--- config.mk ---
export PLATFORM = asap7
export DESIGN_NAME = timer_counter
export DESIGN_NICKNAME = d
export VERILOG_FILES = /design/src/rtl/timer_counter.sv
export SDC_FILE = /design/constraint.sdc
export NUM_CORES = 1
export LEC_CHECK = 0
export ABC_AREA = 0
export BUFFER_PORTS_ARGS = -buffer_cell BUFx2_ASAP7_75t_R
export CAP_MARGIN = 20
export CORE_MARGIN = 1
export CORE_UTILIZATION = 35
export CORNER = TC
export CTS_CLUSTER_DIAMETER = 20
export DETAILED_ROUTE_END_ITERATION = 8
export SYNTH_ARGS = -nofsm -noshare
export SYNTH_HDL_FRONTEND = slang
export SYNTH_SLANG_ARGS = --single-unit
export TNS_END_PERCENT = 100
--- constraint.sdc ---
# times in ps, capacitances in fF
create_clock -name clk -period 465 [get_ports clk]
set_input_delay 69.75 -clock clk [delete_from_list [all_inputs] [get_ports clk]]
set_output_delay 69.75 -clock clk [all_outputs]
set_load 3 [all_outputs]
--- src/rtl/timer_counter.sv ---
// Down-counting timer: fetches a load value, counts it down once every DIV clocks, flags expiry.
// Latency: read_req one cycle after start; COUNT=N one cycle after CNT_EN; expiry N*DIV cycles later.
// Backpressure: holds read_req in FETCH until the master answers with CNT_EN; stop aborts at any time.
module timer_counter #(
  parameter int unsigned DIV = 4
) (
  input  logic       clk,
  input  logic       reset_n,
  input  logic       start,
  input  logic       stop,
  input  logic       auto_reload,
  input  logic       irq_clear,
  input  logic       CNT_EN,
  input  logic [7:0] LOAD_VALUE,
  output logic       read_req,
  output logic [7:0] COUNT,
  output logic       INTERRUPT,
  output logic       busy
);

  typedef enum logic [1:0] {
    S_IDLE   = 2'b00,
    S_FETCH  = 2'b01,
    S_COUNT  = 2'b10,
    S_EXPIRE = 2'b11
  } state_t;

  // Prescaler terminal value; DIV is limited to 1..255 so this fits 8 bits.
  localparam logic [7:0] PRESC_LAST = 8'(DIV - 1);

  state_t     state_q, state_d;
  logic       read_req_q, read_req_d;
  logic [7:0] count_q, count_d;
  logic       irq_q, irq_d;
  logic [7:0] presc_q, presc_d;
  logic       irq_set;

  // Next-state, count and prescaler decisions; stop overrides everything else.
  always_comb begin
    state_d    = state_q;
    read_req_d = read_req_q;
    count_d    = count_q;
    presc_d    = presc_q;
    irq_set    = 1'b0;

    unique case (state_q)
      S_IDLE: begin
        // CNT_EN arriving here is a late answer to an aborted fetch: ignore it.
        if (start) begin
          state_d    = S_FETCH;
          read_req_d = 1'b1;
        end
      end
      S_FETCH: begin
        if (CNT_EN) begin
          // Drop read_req on this edge so the master never sees a second request.
          read_req_d = 1'b0;
          count_d    = LOAD_VALUE;
          presc_d    = 8'd0;
          if (LOAD_VALUE != 8'd0) begin
            state_d = S_COUNT;
          end else begin
            state_d = S_EXPIRE;
            irq_set = 1'b1;
          end
        end
      end
      S_COUNT: begin
        if (presc_q == PRESC_LAST) begin
          presc_d = 8'd0;
          if (count_q != 8'd0) begin
            count_d = count_q - 8'd1;
          end
          if (count_q <= 8'd1) begin
            state_d = S_EXPIRE;
            irq_set = 1'b1;
          end
        end else begin
          presc_d = presc_q + 8'd1;
        end
      end
      S_EXPIRE: begin
        if (auto_reload) begin
          state_d    = S_FETCH;
          read_req_d = 1'b1;
        end else begin
          state_d = S_IDLE;
        end
      end
      default: state_d = S_IDLE;
    endcase

    if (stop) begin
      state_d    = S_IDLE;
      read_req_d = 1'b0;
      presc_d    = 8'd0;
      count_d    = count_q;
      irq_set    = 1'b0;
    end

    // A same-cycle expiry wins over irq_clear.
    irq_d = irq_set | (irq_q & ~irq_clear);
  end

  // State and output registers, asynchronously cleared.
  always_ff @(posedge clk or negedge reset_n) begin
    if (!reset_n) begin
      state_q    <= S_IDLE;
      read_req_q <= 1'b0;
      count_q    <= 8'h00;
      irq_q      <= 1'b0;
      presc_q    <= 8'd0;
    end else begin
      state_q    <= state_d;
      read_req_q <= read_req_d;
      count_q    <= count_d;
      irq_q      <= irq_d;
      presc_q    <= presc_d;
    end
  end

  assign read_req  = read_req_q;
  assign COUNT     = count_q;
  assign INTERRUPT = irq_q;
  assign busy      = (state_q != S_IDLE);

endmodule
==> summary.txt, run 1 <==
Synthesis
  • Yosys warns: 1
  • Netlist cell types: 35
  • Post-Syn Area per Cell: 0.135 um^2
  • Post-Syn Instances: 150
  • Register bit total from synthesis: 20
  • Predominant post-synthesis flop cell: DFFASRHQNx1
  • Synthesized area: 20.2 um^2
  • FFs w/ async S/R, synth: 100%
  • Post-synthesis sequential area ratio: 37.5%

Floorplanning
  • Die footprint: 92.1 um^2
  • # IOs: 26
  • Initial core utilization: 36.7%
  • Die height: 9.60 um
  • Core region area: 55.1 um^2
  • Row count: 27
  • Die W: 9.60 um

Placed design
  • Hpwl dp: 317 um
  • PortBufs: 25
  • Place WS: 157 ps
  • Cell total after placement: 241
  • Gpl congestion: 0.579

Route
  • DRC viols: 0
  • ANT nets after route: 0
  • WL/cell: 1.70 um
  • Vias: 1537
  • DR iter-0 viols: 21
  • Pre-Repair DR Iteration Count: 3
  • Routed WL: 414 um
  • Via/cell ratio: 6.30

Layout
  • Fillers: 294
  • Seq. cell area: 7.58 um^2
  • Number of diodes: 0
  • Most frequent cells in the layout: BUFx2, INVx1, DFFASRHQNx1, TIEHIx1, AND2x2
  • Area Growth Syn to Fin: 17.3%
  • Commonest non-fill, non-tap cell in the layout: BUFx2
  • Cell Count, Final, Fillers Out: 244
  • Layout Utilization: 43.0%
  • Final Net Count: 207
  • Share of cells above drive strength 1: 37.4%
  • Multi-input gate area: 10.6 um^2

Critical path
  • Crit Path Category: reg -> reg
  • Reg2reg setup slack: 151 ps
  • Largest stage delay, worst path: 99 ps
  • Worst setup EP type: flop
  • Worst Path Arrival: 359 ps
  • Critical path buffers and inverters: 1
  • Cells along the critical path: INVx1 -> AND3x1 -> NOR2x1 -> AO21x1 -> OA211x2
  • Required time worst endpoint: 510 ps
  • Slowest CP cell: DFFASRHQNx1
  • Critical Path Source Type: flop
  • Largest delay share family, worst path: flip-flops
  • Maximum fanout along the worst path: 12

Power and ir drop
  • Internal cell power: 0.108 mW
  • Design Power: 0.195 mW
  • LEAKAGE: 16.3 nW
  • Switch share: 44.3%
  • Comb power frac: 47.2%
  • PD cells: 8220 nW/um^2
  • Peak supply drop: 1.51 mV
  • Register share of total power: 41.5%
  • Sw Pwr: 0.0863 mW
  • Clock share of power: 11.3%

Clock tree
  • H-tree levels: 1
  • CTS Hold Bufs: 0
  • CTS tree: done
  • Post-CTS Resized: 0
  • CTS root buffer: BUFx2
  • CTS clk-pin slew, worst paths: 36 ps
  • Setup bufs post-CTS: 0
  • Clock buffer count from CTS: 3
  • CTS sink cnt: 20
  • Clock Latency Late Sink: 48 ps
  • Clock Path Buffers: 2

Timing
  • Max Slew Vio Count: 0
  • Final setup vio count: 0
  • Final Skew: 5.81 ps
  • Final count of hold timing violations: 0
  • RSZ-0062 raised after global routing: false
  • F_max: 3190 MHz
  • Setup ws final: 151 ps
  • Setup TNS: 0 ps
  • Fin crit period: 314 ps
  • Crit share post-route: 67.5%
  • Slew Limit Headroom: 71.7%
  • Worst-margin pin slew: 90.6 ps

Min path
  • Tightest Hold Check Type: in -> async

GRT
  • Tot GR Track Use: 5.74%
  • Vias in the first global route: 1449
  • GR Overflow Total: 0
  • Pin count of the biggest net entering global routing: 21
  • First-pass GRT wire length: 670 um

Job
  • Max Cap Viol: 0

Run status
  • Status: finished, final reports clean
==> worst paths after layout <==
kind	from	to	cells past startpoint
max	state_q[0]	presc_q[5]	5
min	reset_n	COUNT[7]	1
min reg2reg	COUNT[7]	COUNT[7]	1
min in group clk	LOAD_VALUE[7]	COUNT[7]	3
max in group asynchronous	reset_n	presc_q[0]	1
max reg2reg	state_q[0]	presc_q[5]	5
==> synth_stat cells (2+ instances only) <==
cell | count | share of area [%]
XOR2x2 | 2 | 1.6
AND2x2 | 10 | 4.3
AND4x1 | 3 | 1.5
OR5x1 | 3 | 1.7
AND3x1 | 7 | 3.0
OA211x2 | 5 | 2.9
BUFx6f | 6 | 4.3
OR4x1 | 4 | 2.0
OR3x1 | 2 | 0.87
OAI22x1 | 2 | 1.4
OAI21x1 | 6 | 3.5
NAND2x1 | 8 | 3.5
NAND3x1 | 2 | 1.6
DFFASRHQNx1 | 20 | 38
OA21x2 | 9 | 4.5
AO32x1 | 2 | 1.2
AO21x1 | 8 | 3.5
NOR2x1 | 5 | 2.2
INVx1 | 23 | 5.0
AND4x2 | 8 | 4.6
==> final cells by class <==
cell class              instances  area share, %
multi-input cells              98           44.6
flip-flops and latches         20           32.0
repair buffers                 25           7.69
well taps                      54           6.64
inverters                      24           4.49
tie cells                      20           3.69
clock buffers                   3          0.923
==> power groups by stage <==
stage | clock network [mW] | registers, mW | logic [mW]
after floorplan | 0 | 0.0732 | 0.0885
after detailed placement | 0 | 0.0824 | 0.0921
after CTS | 0.0225 | 0.0810 | 0.0924
after global placement | 0 | 0.0818 | 0.0920
after global routing | 0.0237 | 0.0825 | 0.0968
final | 0.0220 | 0.0809 | 0.0920
==> registers in the layout, indices dropped and copies added, names as in the netlist <==
name       flops
COUNT          8
INTERRUPT      1
presc_q        8
state_q        2
read_req       1
==> worst register-to-register path, stage delays in order (launching register included) <==
cell and delay [ps]:
DFFASRHQNx1 99, INVx1 30, AND3x1 55, NOR2x1 35
AO21x1 45, OA211x2 50
==> metal layers <==
metal,vias up,wire length (um),track usage [%]
M1,591,-,-
M2,851,164,13.2
M3,80,201,11.4
M4,15,36,2.14
M5,0,12,1.29
M6,0,0,0
M7,-,0,0
==> per-stage QoR <==
stage	hold slack [ps]	instance area, um^2
detailed placement	61.8	23.5
finish	25.7	23.7
CTS	27.5	23.7
global route	27.2	23.7
global placement	62.3	23.5
floorplan	48.6	21.0
==> cell families (layout without fill, tap and decap cells) <==
| kind of cell | count (synthesis) | after routing | share of synthesized area (%) |
|---|---|---|---|
| compound gates | 39 | 39 | 22.4 |
| xor+xnor | 3 | 3 | 2.38 |
| buf+inv | 31 | 52 | 9.96 |
| flops | 20 | 20 | 37.5 |
| other cells | 1 | 20 | 0.216 |
| simple gates | 56 | 56 | 27.6 |
Note: power is estimated with default switching activity, not from simulation.
==> inputs of run 2 (changes only) <==
- clock period: 465 -> 264 ps (I/O delays scaled with it)
==> run 2 against run 1 <==
Effect of this change:
- global-route usage grew 0.32 points
- die area is the same
- power grew 94%
==> summary.txt, run 2 (synthesis results as in run 1) <==
Timing
  • RSZ-0062 raised after global routing: false
  • Slew Limit Headroom: 72.6% (+0.90 points)
  • Fin crit period: 259 ps (-54.9 ps)
  • Final count of hold timing violations: 0 (unchanged)
  • Final Skew: 3.80 ps (-2.01 ps)
  • Worst-margin pin slew: 87.7 ps (-2.88 ps)
  • Max Slew Vio Count: 0 (unchanged)
  • Fin Hold WS: 8.02 ps (-17.7 ps)
  • Crit share post-route: 98.1% (+31 points)
  • F_max: 3860 MHz (+21%)
  • Setup TNS: 0 ps (unchanged)
  • Final setup vio count: 0 (unchanged)

Layout
  • Commonest non-fill, non-tap cell in the layout: BUFx2
  • Area Growth Syn to Fin: 26.8%
  • Layout Utilization: 46.5% (+3.5 points)
  • Final Instance Area: 25.6 um^2 (+8.1%)
  • Cell Count, Final, Fillers Out: 266 (+9.0%)
  • Fillers: 291 (-1.0%)
  • Final Net Count: 229 (+11%)
  • Number of diodes: 0 (unchanged)
  • Most frequent cells in the layout: BUFx2, INVx1, BUFx3
  • Share of cells above drive strength 1: 44.3% (+7.0 points)

GRT
  • Pin count of the biggest net entering global routing: 21 (unchanged)
  • GR Overflow Total: 0 (unchanged)
  • First-pass GRT wire length: 711 um (+6.1%)
  • Tot GR Track Use: 6.06% (+0.32 points)
  • Vias in the first global route: 1566 (+8.1%)

Run status
  • Status: finished, final reports clean

Placed design
  • Cell area after placement: 25.3 um^2 (+7.8%)
  • PortBufs: 25 (unchanged)
  • Gpl congestion: 0.569 (-1.9%)
  • Hpwl dp: 347 um (+9.5%)
  • Cell total after placement: 262 (+8.7%)

Floorplanning
  • Row count: 27 (unchanged)
  • Die footprint: 92.1 um^2 (unchanged)
  • Initial core utilization: 36.7% (unchanged)
  • Die W: 9.60 um (unchanged)
  • Core region area: 55.1 um^2 (unchanged)
  • # IOs: 26 (unchanged)
  • Die height: 9.60 um (unchanged)

Route
  • M4 wire length: 37 um (+2.8%)
  • ANT nets after route: 0 (unchanged)
  • DR iter-0 viols: 37 (+76%)
  • Via/cell ratio: 6.12 (-2.8%)
  • WL M3: 219 um (+9.0%)
  • Routed WL: 431 um (+4.1%)
  • WL M2: 159 um (-3.0%)
  • Vias: 1629 (+6.0%)
  • WL/cell: 1.62 um (-4.5%)
  • Pre-Repair DR Iteration Count: 3 (unchanged)
  • DRC viols: 0 (unchanged)

Critical path
  • Crit Path Category: reg -> reg
  • Maximum fanout along the worst path: 7 (-5)
  • Required time worst endpoint: 309 ps (-201 ps)
  • Critical Path Source Type: flop
  • Worst setup EP type: flop
  • Worst Path Arrival: 304 ps (-55 ps)

Clock tree
  • CTS tree: done
  • CTS root buffer: BUFx2
  • H-tree levels: 1 (unchanged)
  • Clock Path Buffers: 2 (unchanged)
  • CTS sink cnt: 20 (unchanged)
  • CTS clk-pin slew, worst paths: 33 ps (-3 ps)
  • Clock Latency Late Sink: 46 ps (-2 ps)
  • Clock buffer count from CTS: 3 (unchanged)

Min path
  • Tightest Hold Check Type: in -> reg

Job
  • Max Cap Viol: 0 (unchanged)

Power and ir drop
  • Peak supply drop: 2.27 mV (+50%)
  • PD cells: 14700 nW/um^2 (+79%)
  • LEAKAGE: 19.7 nW (+21%)
[run 2: cell count changes in the layout (fill, tap and decap cells not counted), sizes merged]
| cell | change |
|---|---|
| BUF | +22 |
[run 2: critical path, cell delays in order, from the launching register on]
cell and delay (ps):
DFFASRHQNx1 65, AND4x1 40, AND3x2 36, AO21x1 40
BUFx3 29, AND4x2 36, OAI22x1 12
[run 2: cell type report]
cell class                      count  area, um^2  area share (%)
Tap cell                           54        1.57            6.14
Timing Repair Buffer               47        3.73            14.6
Clock buffer                        3       0.219           0.853
Inverter                           24        1.06            4.15
Tie cell                           20       0.875            3.41
Sequential cell                    20        7.58            29.6
Multi-Input combinational cell     98        10.6            41.3
[run 2: path summary, 6_finish.rpt]
| kind | startpoint | endpoint | slack (ps) | cells after the start |
|---|---|---|---|---|
| max | presc_q[5] | COUNT[5] | 5 | 6 |
| min | LOAD_VALUE[7] | COUNT[7] | 8 | 3 |
| max reg2reg | presc_q[5] | COUNT[5] | 5 | 6 |
| min reg2reg | presc_q[1] | presc_q[1] | 70 | 2 |
| max in group asynchronous | reset_n | presc_q[6] | 226 | 2 |
| min in group asynchronous | reset_n | COUNT[3] | 14 | 2 |
[run 2: report_power, final]
group	internal [mW]	switching, mW
Sequential	0.104	0.0160
Clock	0.0119	0.0265
Combinational	0.102	0.117
Total	0.219	0.159
[run 2: metal layers]
metal | GRT usage [%] | part of all wire, %
M7 | 0 | 0
M6 | 0 | 0
M5 | 1.86 | 3.5
M4 | 1.51 | 8.6
M3 | 12.4 | 51
M2 | 13.7 | 37
[run 2: repair_timing]
item                                    4_1_cts  5_1_grt
resized for setup                             0        1
setup buffers                                 0        0
hold buffers                                  1        0
endpoints found under the setup margin        0        5
endpoints found under the hold margin        20        0
[run 2: stage by stage]
stage	total power, mW	setup slack [ps]
floorplan	0.285	0.810
global placement	0.341	10.5
detailed placement	0.342	9.38
CTS	0.381	4.45
global route	0.394	0.497
finish	0.378	5.12
